--- src/rtl/operand_fwd_ctrl_pkg.sv ---
// Shared encodings for the operand forwarding controller: mux selects,
// hazard FSM states and the default register-address width.
package operand_fwd_ctrl_pkg;

  localparam int REG_AW_DEFAULT = 6;

  typedef logic [1:0] sel_t;

  localparam sel_t SEL_RF     = 2'b00;
  localparam sel_t SEL_EXMEM  = 2'b01;
  localparam sel_t SEL_MEMWB  = 2'b10;
  localparam sel_t SEL_WBHOLD = 2'b11;

  typedef enum logic {
    ST_RUN   = 1'b0,
    ST_STALL = 1'b1
  } fsm_state_e;

  // Youngest producer wins: EX beats MEM beats WB.
  function automatic sel_t pick_sel(input logic ex_hit,
                                    input logic mem_hit,
                                    input logic wb_hit);
    sel_t sel;
    sel = SEL_RF;
    if (ex_hit)       sel = SEL_EXMEM;
    else if (mem_hit) sel = SEL_MEMWB;
    else if (wb_hit)  sel = SEL_WBHOLD;
    return sel;
  endfunction

endpackage

--- src/rtl/operand_fwd_ctrl_fwd_pick.sv ---
// Forwarding select for one decode-stage source operand, compared against
// the three tracked producer slots.
module fwd_pick
  import operand_fwd_ctrl_pkg::*;
#(
  parameter int REG_AW   = REG_AW_DEFAULT,
  parameter int ZERO_REG = 0
) (
  input  logic              id_valid,
  input  logic [REG_AW-1:0] src,
  input  logic              ex_wr,
  input  logic [REG_AW-1:0] ex_rd,
  input  logic              mem_wr,
  input  logic [REG_AW-1:0] mem_rd,
  input  logic              wb_wr,
  input  logic [REG_AW-1:0] wb_rd,
  output logic              ex_hit,
  output sel_t              sel_nxt
);

  localparam logic [REG_AW-1:0] ZERO_ADDR = REG_AW'(ZERO_REG);

  logic src_live;
  logic mem_hit;
  logic wb_hit;

  // The hardwired-zero register never has a producer worth forwarding.
  assign src_live = (src != ZERO_ADDR);

  assign ex_hit  = ex_wr  && src_live && (ex_rd  == src);
  assign mem_hit = mem_wr && src_live && (mem_rd == src);
  assign wb_hit  = wb_wr  && src_live && (wb_rd  == src);

  assign sel_nxt = id_valid ? pick_sel(ex_hit, mem_hit, wb_hit) : SEL_RF;

endmodule

--- src/rtl/operand_fwd_ctrl.sv ---
// Operand forwarding and load-use hazard control: tracks EX/MEM/WB producers
// and registers the operand mux selects for the instruction entering EX.
module operand_fwd_ctrl
  import operand_fwd_ctrl_pkg::*;
#(
  parameter int REG_AW   = REG_AW_DEFAULT,
  parameter int ZERO_REG = 0
) (
  input  logic              clk,
  input  logic              rst_n,
  input  logic              id_valid,
  input  logic [REG_AW-1:0] id_rs,
  input  logic [REG_AW-1:0] id_rt,
  input  logic [REG_AW-1:0] id_rd,
  input  logic              id_wr_en,
  input  logic              id_is_load,
  input  logic              flush,
  output logic [1:0]        sel_a,
  output logic [1:0]        sel_b,
  output logic              stall
);

  typedef struct packed {
    logic              valid;
    logic [REG_AW-1:0] rd;
    logic              wr_en;
    logic              is_load;
  } slot_t;

  localparam int EX  = 0;
  localparam int MEM = 1;
  localparam int WB  = 2;

  slot_t      slots [3];
  slot_t      id_slot;
  fsm_state_e state_q;
  fsm_state_e state_d;

  logic ex_wr, mem_wr, wb_wr;
  logic rs_ex_hit, rt_ex_hit;
  logic load_use;
  sel_t sel_a_nxt, sel_b_nxt;

  assign id_slot = '{valid: id_valid, rd: id_rd, wr_en: id_wr_en, is_load: id_is_load};

  assign ex_wr  = slots[EX].valid  && slots[EX].wr_en;
  assign mem_wr = slots[MEM].valid && slots[MEM].wr_en;
  assign wb_wr  = slots[WB].valid  && slots[WB].wr_en;

  fwd_pick #(.REG_AW(REG_AW), .ZERO_REG(ZERO_REG)) u_pick_rs (
    .id_valid (id_valid),
    .src      (id_rs),
    .ex_wr    (ex_wr),
    .ex_rd    (slots[EX].rd),
    .mem_wr   (mem_wr),
    .mem_rd   (slots[MEM].rd),
    .wb_wr    (wb_wr),
    .wb_rd    (slots[WB].rd),
    .ex_hit   (rs_ex_hit),
    .sel_nxt  (sel_a_nxt)
  );

  fwd_pick #(.REG_AW(REG_AW), .ZERO_REG(ZERO_REG)) u_pick_rt (
    .id_valid (id_valid),
    .src      (id_rt),
    .ex_wr    (ex_wr),
    .ex_rd    (slots[EX].rd),
    .mem_wr   (mem_wr),
    .mem_rd   (slots[MEM].rd),
    .wb_wr    (wb_wr),
    .wb_rd    (slots[WB].rd),
    .ex_hit   (rt_ex_hit),
    .sel_nxt  (sel_b_nxt)
  );

  // A load in EX cannot supply its data in time for a dependent instruction.
  assign load_use = id_valid && slots[EX].is_load && (rs_ex_hit || rt_ex_hit);

  // NOTE: sequential state uses non-blocking (<=) so every flop samples
  // pre-edge values; blocking here would make the slot shift order-dependent.
  always_ff @(posedge clk or negedge rst_n) begin
    if (!rst_n) begin
      state_q <= ST_RUN;
    end else begin
      state_q <= state_d;
    end
  end

  // NOTE: every always_comb output gets a default before any branch so no
  // path leaves it unassigned, which would infer a latch.
  always_comb begin
    state_d = state_q;
    if (flush) begin
      state_d = ST_RUN;
    end else begin
      case (state_q)
        ST_RUN:   if (load_use) state_d = ST_STALL;
        ST_STALL: state_d = ST_RUN;
        default:  state_d = ST_RUN;
      endcase
    end
  end

  // At most one stall cycle per load: the STALL state never requests another.
  always_comb begin
    stall = 1'b0;
    if (state_q == ST_RUN) stall = load_use;
  end

  // NOTE: whole slots are cleared on reset, not just valid, so stale rd bits
  // never reach the compare logic as X in simulation.
  always_ff @(posedge clk or negedge rst_n) begin
    if (!rst_n) begin
      for (int i = 0; i < 3; i++) slots[i] <= '0;
      sel_a <= SEL_RF;
      sel_b <= SEL_RF;
    end else if (flush) begin
      slots[EX]  <= '0;
      slots[MEM] <= '0;
      slots[WB]  <= slots[MEM];
      sel_a      <= SEL_RF;
      sel_b      <= SEL_RF;
    end else if (stall) begin
      slots[EX]  <= '0;
      slots[MEM] <= slots[EX];
      slots[WB]  <= slots[MEM];
      sel_a      <= SEL_RF;
      sel_b      <= SEL_RF;
    end else begin
      slots[EX]  <= id_slot;
      slots[MEM] <= slots[EX];
      slots[WB]  <= slots[MEM];
      sel_a      <= sel_a_nxt;
      sel_b      <= sel_b_nxt;
    end
  end

endmodule

--- config.mk ---
export PLATFORM = ihp-sg13g2
export DESIGN_NAME = operand_fwd_ctrl
export DESIGN_NICKNAME = d
export VERILOG_FILES = /design/src/rtl/operand_fwd_ctrl_pkg.sv /design/src/rtl/operand_fwd_ctrl_fwd_pick.sv /design/src/rtl/operand_fwd_ctrl.sv
export SDC_FILE = /design/constraint.sdc
export NUM_CORES = 1
export LEC_CHECK = 0
export BUFFER_PORTS_ARGS = -buffer_cell sg13g2_buf_2
export CAP_MARGIN = 20
export CORE_MARGIN = 20
export CORE_UTILIZATION = 55
export DETAILED_ROUTE_END_ITERATION = 8
export PLACE_DENSITY_LB_ADDON = 0.12
export SYNTH_ARGS = -nofsm -noshare
export SYNTH_HDL_FRONTEND = slang
export SYNTH_HIERARCHICAL = 1
export SYNTH_SLANG_ARGS = --single-unit
--- constraint.sdc ---
create_clock -name clk -period 2.75 [get_ports clk]
set_input_delay 0.55 -clock clk [delete_from_list [all_inputs] [get_ports clk]]
set_output_delay 0.55 -clock clk [all_outputs]
set_load 0.03 [all_outputs]
==> out/summary.json, run 1 <==
{
  "status": {"value": "finished, final reports clean"},
  "tns": {"value": 0, "unit": "ns"},
  "routed-wl-metal4": {"value": 48, "unit": "um"},
  "power_frac_comb": {"value": 7.3, "unit": "%"},
  "placed_cell_area": {"value": 3041, "unit": "um^2"},
  "min-delay-start": {"value": "slots[17]"},
  "worst_setup_path_start_kind": {"value": "input port"},
  "netlist_top_cells_area": {"value": "sg13g2_dfrbpq_1 (53%), sg13g2_xnor2_1 (9.4%), sg13g2_xor2_1 (9.4%)"},
  "antennaDiodeCount": {"value": 0},
  "place.gp.congestion": {"value": 0.5243},
  "post_drt_wl_per_cell": {"value": 23.58, "unit": "um"},
  "final_max_slew_viol_count": {"value": 0},
  "post_drt_via_cell_ratio": {"value": 5.758},
  "internal-power": {"value": 0.7588, "unit": "mW"},
  "timing.rr.end": {"value": "slots[20]"},
  "number_of_filler_cells_placed_in_the_layout": {"value": 237},
  "cts_sinks": {"value": 30},
  "drc_errors": {"value": 0},
  "final_cell_mix": {"value": "sg13g2_dfrbpq_1 (30), sg13g2_buf_2 (28), sg13g2_inv_1 (18), sg13g2_xor2_1 (18), sg13g2_xnor2_1 (18)"},
  "rr_startpoint": {"value": "slots[23]"},
  "synth.ff_latch_count": {"value": 30},
  "fraction_of_final_layout_cells_sized_beyond_drive_strength_1": {"value": 23.16, "unit": "%"},
  "boundaryPins": {"value": 29},
  "netSwitchingPower": {"value": 0.1402, "unit": "mW"},
  "placement.setup.worst_slack": {"value": 0.7601, "unit": "ns"},
  "insertion_delay": {"value": 0.21, "unit": "ns"},
  "global_route.usage.total": {"value": 5.503, "unit": "%"},
  "layout-area-overhead-vs-synth": {"value": 15.02, "unit": "%"},
  "worst-r2r-setup-slack": {"value": 1.29, "unit": "ns"},
  "dp_hpwl": {"value": 3.618, "unit": "mm"},
  "netlist_instances": {"value": 147},
  "std_cell_rows": {"value": 18},
  "critical_path_arrival": {"value": 1.45, "unit": "ns"},
  "ctsResizeCount": {"value": 0},
  "grt_first_pass_wirelength": {"value": 7.135, "unit": "mm"},
  "grt_max_degree": {"value": 9},
  "cts_made_buffers": {"value": 9},
  "wl_metal2": {"value": 2.257, "unit": "mm"},
  "ys.warnings.count": {"value": 5},
  "leakagePower": {"value": 117.7, "unit": "nW"},
  "crit_path_start": {"value": "id_rs[3]"},
  "overflow": {"value": 0},
  "drt-initial-drc-count": {"value": 48},
  "tritoncts": {"value": "built"},
  "final-instance-count-excl-fill": {"value": 190},
  "finish.instance_area": {"value": 3182, "unit": "um^2"},
  "clock_power_share": {"value": 24.6, "unit": "%"},
  "routed_wl": {"value": 4.480, "unit": "mm"},
  "finalCritPeriodShare": {"value": 72.62, "unit": "%"},
  "postSynthNetCount": {"value": 171},
  "critPathKind": {"value": "in -> out"},
  "post_synth_instance_area": {"value": 2767, "unit": "um^2"},
  "cts_post_setup_buffers_inserted": {"value": 0},
  "sw_frac_of_total": {"value": 15.59, "unit": "%"},
  "setup_viol": {"value": 0},
  "fanout_violations": {"value": 0},
  "reg2reg_depth": {"value": 8},
  "whs": {"value": 0.2063, "unit": "ns"},
  "ctsLongestPathBuffers": {"value": 2},
  "largest_voltage_drop_on_the_vdd_net": {"value": 0.003560, "unit": "V"},
  "drt_pre_antenna_iters": {"value": 4},
  "hold_buffer_count_at_cts": {"value": 0},
  "num_tap_cells": {"value": 0},
  "max_cap_violations": {"value": 0},
  "synth.distinct_cells": {"value": 19},
  "hold_path.class": {"value": "reg -> reg"},
  "placedCellCount": {"value": 179},
  "synthesis.area_per_instance": {"value": 18.82, "unit": "um^2"},
  "multi_input_area": {"value": 1187, "unit": "um^2"},
  "area.sequential": {"value": 1470, "unit": "um^2"},
  "cts.htree.levels": {"value": 3},
  "grt_setup_unrepaired": {"value": "false"},
  "grt_pass1_vias": {"value": 1180},
  "power.density_cell_area": {"value": 282.5, "unit": "nW/um^2"},
  "finalClockSkew": {"value": 0.002346, "unit": "ns"},
  "finalHoldViolations": {"value": 0},
  "die_height": {"value": 110.9, "unit": "um"},
  "tightestPinTransition": {"value": 0.2661, "unit": "ns"},
  "synth_top_area_cell": {"value": "sg13g2_dfrbpq_1"},
  "final_period_minus_worst_setup_slack": {"value": 1.997, "unit": "ns"},
  "synthDominantCellAreaShare": {"value": 53.11, "unit": "%"},
  "crit_fanout": {"value": 4},
  "worst_setup_path_end_kind": {"value": "output port"},
  "post-layout-total-power": {"value": 0.8991, "unit": "mW"},
  "share_seq_of_total_power": {"value": 68.2, "unit": "%"},
  "yosysSeqAreaShare": {"value": 53.11, "unit": "%"},
  "cp.required": {"value": 2.20, "unit": "ns"},
  "detailroute.wirelength.metal3": {"value": 2.174, "unit": "mm"},
  "final_critical_path_setup_slack": {"value": 0.7529, "unit": "ns"},
  "achievable-frequency": {"value": 500.7, "unit": "MHz"},
  "final_antenna_net_count": {"value": 0},
  "layout.nets": {"value": 214},
  "critPathCapture": {"value": "stall"},
  "floorplan.initialDensity": {"value": 57.63, "unit": "%"},
  "most_used_dff_post_synth": {"value": "sg13g2_dfrbpq_1"},
  "cts_root_buf": {"value": "sg13g2_buf_4"},
  "path_clk_slew": {"value": 0.04, "unit": "ns"},
  "overall_die_width": {"value": 110.9, "unit": "um"},
  "initial_antenna_violation_count": {"value": 0},
  "final_core_util": {"value": 66.29, "unit": "%"},
  "port_buffers": {"value": 28},
  "slew_headroom": {"value": 89.39, "unit": "%"},
  "mostFrequentLayoutCell": {"value": "sg13g2_dfrbpq_1"},
  "via_count": {"value": 1094},
  "area_of_the_die": {"value": 12310, "unit": "um^2"},
  "design.core.area": {"value": 4801, "unit": "um^2"}
}
-- worst max-delay path, stage by stage --
cell	delay, ns
sg13g2_buf_2	0.09
sg13g2_xnor2_1	0.11
sg13g2_and4_1	0.19
sg13g2_and2_1	0.11
sg13g2_and2_1	0.10
sg13g2_o21ai_1	0.10
sg13g2_nor2_1	0.08
sg13g2_buf_2	0.13
-- power by group through the flow --
stage | Clock [mW] | Sequential, mW | Combinational [mW]
global route | 0.247 | 0.614 | 0.0715
global placement | 0 | 0.619 | 0.0636
detailed placement | 0 | 0.619 | 0.0652
finish | 0.221 | 0.613 | 0.0654
CTS | 0.228 | 0.613 | 0.0657
floorplan | 0 | 0.617 | 0.0347
-- kinds of logic (layout without fill, tap and decap cells) --
kind of cell           Yosys count  in the layout  share of synthesized area [%]
XOR/XNOR                        36             36                          18.89
AO/OA/AOI/OAI                    6              6                          2.623
buffers and inverters           18             61                          4.000
flip-flops                      30             30                          53.11
AND/OR/NAND/NOR                 57             57                          21.38
-- registers in the layout, summed over array words and instances (netlist names) --
name and flops:
state_q 1, sel_a 2, slots 25, sel_b 2
-- per-layer routing --
layer   part of all wire, %  vias up  global-route usage (%)
Metal5                    0        -                       0
Metal1                    -      589                       -
Metal2                   50      491                   13.16
Metal4                  1.1        0                       0
Metal3                   49       14                   9.326
-- final cells by class --
type | count | area share [%]
sequential | 30 | 46.18
clock inverter | 2 | 0.3421
timing repair buffer | 34 | 9.350
clock buffer | 9 | 4.105
multi-input combinational | 99 | 37.29
inverter | 16 | 2.737
-- how the worst min path moves through the flow --
| stage | end | cells past startpoint |
|---|---|---|
| after floorplan | slots[1] | 0 |
| after detailed placement | slots[8] | 0 |
| after global placement | slots[8] | 0 |
| after global routing | slots[8] | 0 |
| after CTS | slots[8] | 0 |
| final | slots[8] | 0 |
-- synthesized netlist by cell type (2+ instances only) --
cell             count
sg13g2_dfrbpq_1     30
sg13g2_xnor2_1      18
sg13g2_xor2_1       18
sg13g2_inv_1        16
sg13g2_nor2_1       16
sg13g2_and4_1       10
sg13g2_nor2b_1       8
sg13g2_and2_1        7
sg13g2_nor3_1        5
sg13g2_nand3_1       4
sg13g2_a21o_1        2
sg13g2_a221oi_1      2
sg13g2_nand2_2       2
sg13g2_nor3_2        2
sg13g2_nor4_2        2
sg13g2_o21ai_1       2
Power figures use the tool's default switching activity.
==> inputs of run 2 (changes only) <==
CORE_ASPECT_RATIO = 0.7   (was not set)
CORE_UTILIZATION = 50   (was 55)
clock period = 1.66 ns   (was 2.75 ns; I/O delays follow)
==> run 2 against run 1 <==
First-iteration DRC count down 48%. Sequential share of layout area shrank 0.28 points. Non-clock buffer count up 3. Via count shrank 0.64%. Routed wire length rose by 11%. Critical path type unchanged. Critical endpoint unchanged. Largest cell class unchanged. Largest power group unchanged.
==> out/summary.json, run 2 (synthesized netlist as in run 1, its figures left out) <==
{
  "worst_path_max_delay_cell": {"value": "sg13g2_nor4_2"},
  "worst_setup_path_start_kind": {"value": "input port"},
  "boundaryPins": {"value": 29, "change": "unchanged"},
  "post_drt_via_cell_ratio": {"value": 5.632, "change": "-2.2%"},
  "placed_cell_area": {"value": 3048, "unit": "um^2", "change": "+0.24%"},
  "crit_fanout": {"value": 5, "change": "+1"},
  "timing.critical_path.max_delay_family": {"value": "simple AND/OR/NAND/NOR gates"},
  "critical_path_arrival": {"value": 1.27, "unit": "ns", "change": "-0.18 ns"},
  "leakagePower": {"value": 128.5, "unit": "nW", "change": "+9.2%"},
  "reg.largest.list": {"value": "slots: 25 flops, sel_a: 2 flops, sel_b: 2 flops"},
  "final_cell_mix": {"value": "sg13g2_buf_2 (28), sg13g2_dfrbpq_1 (28), sg13g2_inv_1 (18), sg13g2_xor2_1 (18), sg13g2_xnor2_1 (18)"},
  "drc_errors": {"value": 0, "change": "unchanged"},
  "grt_max_degree": {"value": 9, "change": "unchanged"},
  "final_antenna_net_count": {"value": 0, "change": "unchanged"},
  "holdPathStages": {"value": 0, "change": "unchanged"},
  "final_max_slew_viol_count": {"value": 0, "change": "unchanged"},
  "ctsLongestPathBuffers": {"value": 2, "change": "unchanged"},
  "cp_num_cells": {"value": 8, "change": "unchanged"},
  "dp_hpwl": {"value": 4.025, "unit": "mm", "change": "+11%"},
  "layout-area-overhead-vs-synth": {"value": 16.00, "unit": "%"},
  "finalHoldViolations": {"value": 0, "change": "unchanged"},
  "setup_viol": {"value": 0, "change": "unchanged"},
  "grt_first_pass_wirelength": {"value": 7.783, "unit": "mm", "change": "+9.1%"},
  "largest_reg_flops": {"value": 25, "change": "unchanged"},
  "final_period_minus_worst_setup_slack": {"value": 1.597, "unit": "ns"},
  "wl_metal2": {"value": 2.519, "unit": "mm", "change": "+12%"},
  "num_tap_cells": {"value": 0, "change": "unchanged"},
  "initial_antenna_violation_count": {"value": 0, "change": "unchanged"},
  "fanout_violations": {"value": 0, "change": "unchanged"},
  "hold_path.class": {"value": "reg -> reg"},
  "port_buffers": {"value": 28, "change": "unchanged"},
  "area_of_the_die": {"value": 13180, "unit": "um^2", "change": "+7.1%"},
  "critPathCapture": {"value": "stall"},
  "cts.htree.levels": {"value": 3, "change": "unchanged"},
  "path_clk_slew": {"value": 0.04, "unit": "ns", "change": "about the same"},
  "power.density_cell_area": {"value": 466.2, "unit": "nW/um^2", "change": "+65%"},
  "timing.rr.end": {"value": "slots[18]"},
  "grt_pass1_vias": {"value": 1199, "change": "+1.6%"},
  "finalClockSkew": {"value": 0.002735, "unit": "ns", "change": "+0.0003891 ns"},
  "tns": {"value": 0, "unit": "ns", "change": "unchanged"},
  "place.gp.congestion": {"value": 0.4939, "change": "-5.8%"},
  "design.core.area": {"value": 5008, "unit": "um^2", "change": "+4.3%"},
  "timing.critical_path.slowest_cell_delay": {"value": 0.17, "unit": "ns", "change": "-0.02 ns"},
  "final_critical_path_setup_slack": {"value": 0.06292, "unit": "ns", "change": "-0.6900 ns"},
  "finish.instance_area": {"value": 3210, "unit": "um^2", "change": "+0.85%"},
  "drt-initial-drc-count": {"value": 25, "change": "-48%"},
  "rr_startpoint": {"value": "slots[25]"},
  "tightestPinTransition": {"value": 0.2231, "unit": "ns", "change": "-0.04300 ns"},
  "largest_voltage_drop_on_the_vdd_net": {"value": 0.005078, "unit": "V", "change": "+43%"},
  "antennaDiodeCount": {"value": 0, "change": "unchanged"},
  "slew_headroom": {"value": 91.10, "unit": "%", "change": "+1.7 points"},
  "finalCritPeriodShare": {"value": 96.21, "unit": "%"},
  "status": {"value": "finished, final reports clean"},
  "worst-r2r-setup-slack": {"value": 0.28, "unit": "ns", "change": "-1.01 ns"},
  "max_cap_violations": {"value": 0, "change": "unchanged"},
  "cts_made_buffers": {"value": 9, "change": "unchanged"},
  "cp.required": {"value": 1.33, "unit": "ns", "change": "-0.87 ns"},
  "die_height": {"value": 102.2, "unit": "um", "change": "-7.8%"},
  "reg2reg_depth": {"value": 9, "change": "+1"},
  "global_route.usage.total": {"value": 5.598, "unit": "%", "change": "+0.095 points"},
  "floorplan.initialDensity": {"value": 55.25, "unit": "%", "change": "-2.4 points"},
  "tritoncts": {"value": "built"},
  "worst_setup_path_end_kind": {"value": "output port"},
  "via_count": {"value": 1087, "change": "-0.64%"},
  "std_cell_rows": {"value": 15, "change": "-3"},
  "drt_pre_antenna_iters": {"value": 4, "change": "unchanged"},
  "layout.nets": {"value": 217, "change": "+1.4%"},
  "overall_die_width": {"value": 128.9, "unit": "um", "change": "+16%"},
  "top_register": {"value": "slots"},
  "post-layout-total-power": {"value": 1.496, "unit": "mW", "change": "+66%"},
  "post_drt_wl_per_cell": {"value": 25.80, "unit": "um", "change": "+9.4%"},
  "detailroute.wirelength.metal3": {"value": 2.410, "unit": "mm", "change": "+11%"},
  "routed-wl-metal4": {"value": 49, "unit": "um", "change": "+2.1%"},
  "cts_sinks": {"value": 30, "change": "unchanged"},
  "fraction_of_final_layout_cells_sized_beyond_drive_strength_1": {"value": 24.35, "unit": "%", "change": "+1.2 points"},
  "timing.critical_path.buf_inv": {"value": 2, "change": "unchanged"},
  "placement.setup.worst_slack": {"value": 0.09326, "unit": "ns", "change": "-0.6669 ns"},
  "cts_root_buf": {"value": "sg13g2_buf_4"},
  "worstPathCellList": {"value": "buf_2, nor4_2, nand2_2, and2_1, and2_1, o21ai_1, nor2_1, buf_2"},
  "hold_buffer_count_at_cts": {"value": 0, "change": "unchanged"},
  "overflow": {"value": 0, "change": "unchanged"},
  "achievable-frequency": {"value": 626.1, "unit": "MHz"},
  "routed_wl": {"value": 4.980, "unit": "mm", "change": "+11%"},
  "insertion_delay": {"value": 0.22, "unit": "ns", "change": "about the same"},
  "crit_path_start": {"value": "id_rt[3]"},
  "critPathKind": {"value": "in -> out"}
}
==> run 2: routing by layer <==
layer	part of all wire, %	vias up	GRT usage, %
Metal3	48	15	10.25
Metal2	51	481	12.29
Metal1	-	591	-
Metal5	0	-	0
Metal4	0.98	0	0
==> run 2: per-stage QoR <==
| stage | hold WS (ns) | std cells | utilization (%) |
|---|---|---|---|
| after floorplan | 0.1919 | 147 | - |
| after global placement | 0.1937 | 180 | 60.87 |
| after detailed placement | 0.1941 | 180 | 60.87 |
| after CTS | 0.2063 | 191 | 63.70 |
| after global routing | 0.2057 | 193 | 64.09 |
| final | 0.2082 | 193 | 64.09 |
==> run 2: report_power, final <==
part | total (mW) | internal (mW) | switching, mW
logic | 0.112 | 0.0530 | 0.0590
registers | 1.02 | 1.00 | 0.0116
clock network | 0.368 | 0.201 | 0.167
total | 1.50 | 1.26 | 0.238
==> run 2: worst min-delay path by stage <==
stage | slack, ns | endpoint | start
after floorplan | 0.19 | slots[1] | slots[10]
after global placement | 0.19 | slots[1] | slots[10]
after detailed placement | 0.19 | slots[8] | slots[17]
after CTS | 0.21 | slots[8] | slots[17]
after global routing | 0.21 | slots[8] | slots[17]
final | 0.21 | slots[8] | slots[17]
==> run 2: worst register-to-register path: cells and delay by family, from the launching register on <==
family / cells / stage delay, ns
xor gates and xnor gates: 1 / 0.10
and+or+nand+nor: 4 / 0.43
DFF: 1 / 0.21
AOI/OAI and AO/OA: 2 / 0.24
buffers and inverters: 2 / 0.28
==> run 2: area by class of cell <==
| class | instances | area, um^2 |
|---|---|---|
| Clock inverter | 2 | 10.89 |
| Fill cell | 258 | 1798 |
| Multi-Input combinational cell | 99 | 1188 |
| Clock buffer | 9 | 130.6 |
| Sequential cell | 30 | 1473 |
| Inverter | 16 | 87.09 |
| Timing Repair Buffer | 37 | 319.3 |
==> run 2: what timing repair did <==
item / in CTS / in global routing
setup buffers: 0 / 2
setup endpoints to repair: 0 / 1
gates resized for setup: 0 / 3
endpoints found under the hold margin: 0 / 0
==> inputs of run 3 (changes only) <==
CELL_PAD_IN_SITES_DETAIL_PLACEMENT = 0   (was not set)
CELL_PAD_IN_SITES_GLOBAL_PLACEMENT = 2   (was not set)
CORE_UTILIZATION = 34   (was 50)
==> run 3 against run 2 <==
Sequential share of layout area shrank 0.21 points. Sequential cell count is the same. Power is essentially flat. Maximum frequency grew 3.5%. Worst hold slack lost 0.0043 ns. Die area grew 30%. Global-route usage shrank 1.0 points. Clock-buffer cell count is the same. Highest routed layer unchanged.
==> out/summary.json, run 3 (synthesized netlist as in run 1, its figures left out) <==
{
  "status": {"value": "finished, final reports clean"},
  "grt_pass1_vias": {"value": 1266, "change": "+5.6%"},
  "clock_power_share": {"value": 24.6, "unit": "%", "change": "about the same"},
  "internal-power": {"value": 1.259, "unit": "mW", "change": "about the same"},
  "top_register": {"value": "slots"},
  "achievable-frequency": {"value": 648.1, "unit": "MHz", "change": "+3.5%"},
  "antennaDiodeCount": {"value": 0, "change": "unchanged"},
  "via_count": {"value": 1117, "change": "+2.8%"},
  "area_of_the_die": {"value": 17070, "unit": "um^2", "change": "+30%"},
  "largest_reg_flops": {"value": 25, "change": "unchanged"},
  "power_frac_comb": {"value": 7.5, "unit": "%", "change": "about the same"},
  "routed-wl-metal4": {"value": 54, "unit": "um", "change": "+10%"},
  "drc_errors": {"value": 0, "change": "unchanged"},
  "num_tap_cells": {"value": 0, "change": "unchanged"},
  "cts_made_buffers": {"value": 9, "change": "unchanged"},
  "path_clk_slew": {"value": 0.04, "unit": "ns", "change": "about the same"},
  "slew_headroom": {"value": 91.12, "unit": "%", "change": "about the same"},
  "drt-initial-drc-count": {"value": 49, "change": "+96%"},
  "layout.nets": {"value": 219, "change": "+0.92%"},
  "detailroute.wirelength.metal3": {"value": 2.761, "unit": "mm", "change": "+15%"},
  "fanout_violations": {"value": 0, "change": "unchanged"},
  "cts_sinks": {"value": 30, "change": "unchanged"},
  "post_drt_via_cell_ratio": {"value": 5.728, "change": "+1.7%"},
  "worst_setup_path_end_kind": {"value": "output port"},
  "power.density_cell_area": {"value": 464.5, "unit": "nW/um^2", "change": "-0.38%"},
  "sw_frac_of_total": {"value": 15.90, "unit": "%", "change": "+0.017 points"},
  "post_drt_wl_per_cell": {"value": 26.89, "unit": "um", "change": "+4.2%"},
  "cts.htree.levels": {"value": 3, "change": "unchanged"},
  "critical_path_arrival": {"value": 1.21, "unit": "ns", "change": "-0.06 ns"},
  "grt_setup_unrepaired": {"value": "true"},
  "final_antenna_net_count": {"value": 0, "change": "unchanged"},
  "hold_path.class": {"value": "reg -> reg"},
  "insertion_delay": {"value": 0.22, "unit": "ns", "change": "about the same"},
  "finalCritPeriodShare": {"value": 92.96, "unit": "%", "change": "-3.3 points"},
  "setup_viol": {"value": 0, "change": "unchanged"},
  "share_seq_of_total_power": {"value": 67.9, "unit": "%", "change": "about the same"},
  "drt_pre_antenna_iters": {"value": 4, "change": "unchanged"},
  "layout-area-overhead-vs-synth": {"value": 16.52, "unit": "%"},
  "initial_antenna_violation_count": {"value": 0, "change": "unchanged"},
  "reg.largest.list": {"value": "slots: 25 flops, sel_a: 2 flops, sel_b: 2 flops"},
  "leakagePower": {"value": 293.3, "unit": "nW", "change": "+130%"},
  "tritoncts": {"value": "built"},
  "place.gp.congestion": {"value": 0.4955, "change": "+0.32%"},
  "std_cell_rows": {"value": 19, "change": "+4"},
  "overall_die_width": {"value": 147.8, "unit": "um", "change": "+15%"},
  "overflow": {"value": 0, "change": "unchanged"},
  "worst_setup_path_start_kind": {"value": "flop"},
  "final_max_slew_viol_count": {"value": 0, "change": "unchanged"},
  "grt_first_pass_wirelength": {"value": 8.244, "unit": "mm", "change": "+5.9%"},
  "tightestPinTransition": {"value": 0.2227, "unit": "ns", "change": "-0.0004194 ns"},
  "final_cell_mix": {"value": "sg13g2_buf_2 (28), sg13g2_dfrbpq_1 (28), sg13g2_inv_1 (18), sg13g2_xor2_1 (18), sg13g2_xnor2_1 (18)"},
  "finalHoldViolations": {"value": 0, "change": "unchanged"},
  "finalClockSkew": {"value": 0.003810, "unit": "ns", "change": "+0.001075 ns"},
  "ctsLongestPathBuffers": {"value": 2, "change": "unchanged"},
  "design.core.area": {"value": 7722, "unit": "um^2", "change": "+54%"},
  "cts_root_buf": {"value": "sg13g2_buf_4"},
  "wl_metal2": {"value": 2.429, "unit": "mm", "change": "-3.6%"},
  "cp.required": {"value": 1.33, "unit": "ns", "change": "about the same"},
  "grt_max_degree": {"value": 9, "change": "unchanged"},
  "crit_fanout": {"value": 3, "change": "-2"},
  "netSwitchingPower": {"value": 0.2381, "unit": "mW", "change": "+0.18%"},
  "critPathKind": {"value": "reg -> out"},
  "fraction_of_final_layout_cells_sized_beyond_drive_strength_1": {"value": 24.10, "unit": "%", "change": "-0.25 points"},
  "finish.instance_area": {"value": 3224, "unit": "um^2", "change": "+0.45%"},
  "floorplan.initialDensity": {"value": 35.83, "unit": "%", "change": "-19 points"},
  "placed_cell_area": {"value": 3070, "unit": "um^2", "change": "+0.71%"},
  "global_route.usage.total": {"value": 4.596, "unit": "%", "change": "-1.0 points"},
  "post-layout-total-power": {"value": 1.498, "unit": "mW", "change": "about the same"},
  "boundaryPins": {"value": 29, "change": "unchanged"},
  "dp_hpwl": {"value": 4.238, "unit": "mm", "change": "+5.3%"},
  "largest_voltage_drop_on_the_vdd_net": {"value": 0.002869, "unit": "V", "change": "-44%"},
  "die_height": {"value": 115.5, "unit": "um", "change": "+13%"},
  "port_buffers": {"value": 28, "change": "unchanged"},
  "max_cap_violations": {"value": 0, "change": "unchanged"},
  "final_period_minus_worst_setup_slack": {"value": 1.543, "unit": "ns", "change": "-0.05402 ns"},
  "routed_wl": {"value": 5.244, "unit": "mm", "change": "+5.3%"}
}
==> run 3: cell count changes in the layout (fill, tap and decap cells not counted), sizes merged <==
cell	delta
buf	+2
==> run 3: area by class of cell <==
type / instances / area (um^2)
Clock inverter: 2 / 10.89
Sequential cell: 30 / 1473
Fill cell: 489 / 4498
Clock buffer: 9 / 130.6
Multi-Input combinational cell: 99 / 1188
Inverter: 16 / 87.09
Timing Repair Buffer: 39 / 333.9
==> run 3: final timing paths <==
path / startpoint / end / slack (ns) / depth (start not counted)
max: slots[23] / stall / 0.12 / 7
min: slots[10] / slots[1] / 0.20 / 0
max reg2reg: slots[23] / slots[23] / 0.31 / 9
min reg2reg: slots[10] / slots[1] / 0.20 / 0
max in group asynchronous: rst_n / slots[8] / 1.03 / 2
min in group asynchronous: rst_n / sel_a[0] / 0.33 / 1
==> run 3: layer usage <==
layer,part of all wire (%),GRT usage (%)
Metal2,46,9.680
Metal3,53,8.757
Metal4,1.0,0
Metal5,0,0
==> run 3: critical path: stages, from the launching register on <==
cell             delay, ns
sg13g2_dfrbpq_2       0.21
sg13g2_xnor2_1        0.10
sg13g2_and4_1         0.20
sg13g2_and2_1         0.11
sg13g2_and2_1         0.09
sg13g2_o21ai_1        0.09
sg13g2_nor2_1         0.07
sg13g2_buf_2          0.13
==> run 3: power by group through the flow <==
stage	Combinational, mW	Sequential (mW)	Clock [mW]
after floorplan	0.0574	1.02	0
after global placement	0.111	1.03	0
after detailed placement	0.112	1.03	0
after CTS	0.113	1.02	0.383
after global routing	0.124	1.02	0.416
final	0.112	1.02	0.369
==> run 3: through the flow <==
step                      hold slack, ns  TNS [ns]  cells  worst slack [ns]  util (%)
after floorplan                   0.1919         0    147            0.2674         -
after global placement            0.1982         0    183           0.09705     39.76
after detailed placement          0.1988         0    183           0.09047     39.76
after CTS                         0.2079         0    194           0.03344     41.59
after global routing              0.2119  -0.01259    195          -0.01259     41.75
final                             0.2039         0    195            0.1169     41.75
==> run 3: timing repair <==
item,in CTS,in global routing
hold buffers,0,0
setup buffers,0,1
endpoints found under the setup margin,0,1
gates resized for setup,0,3
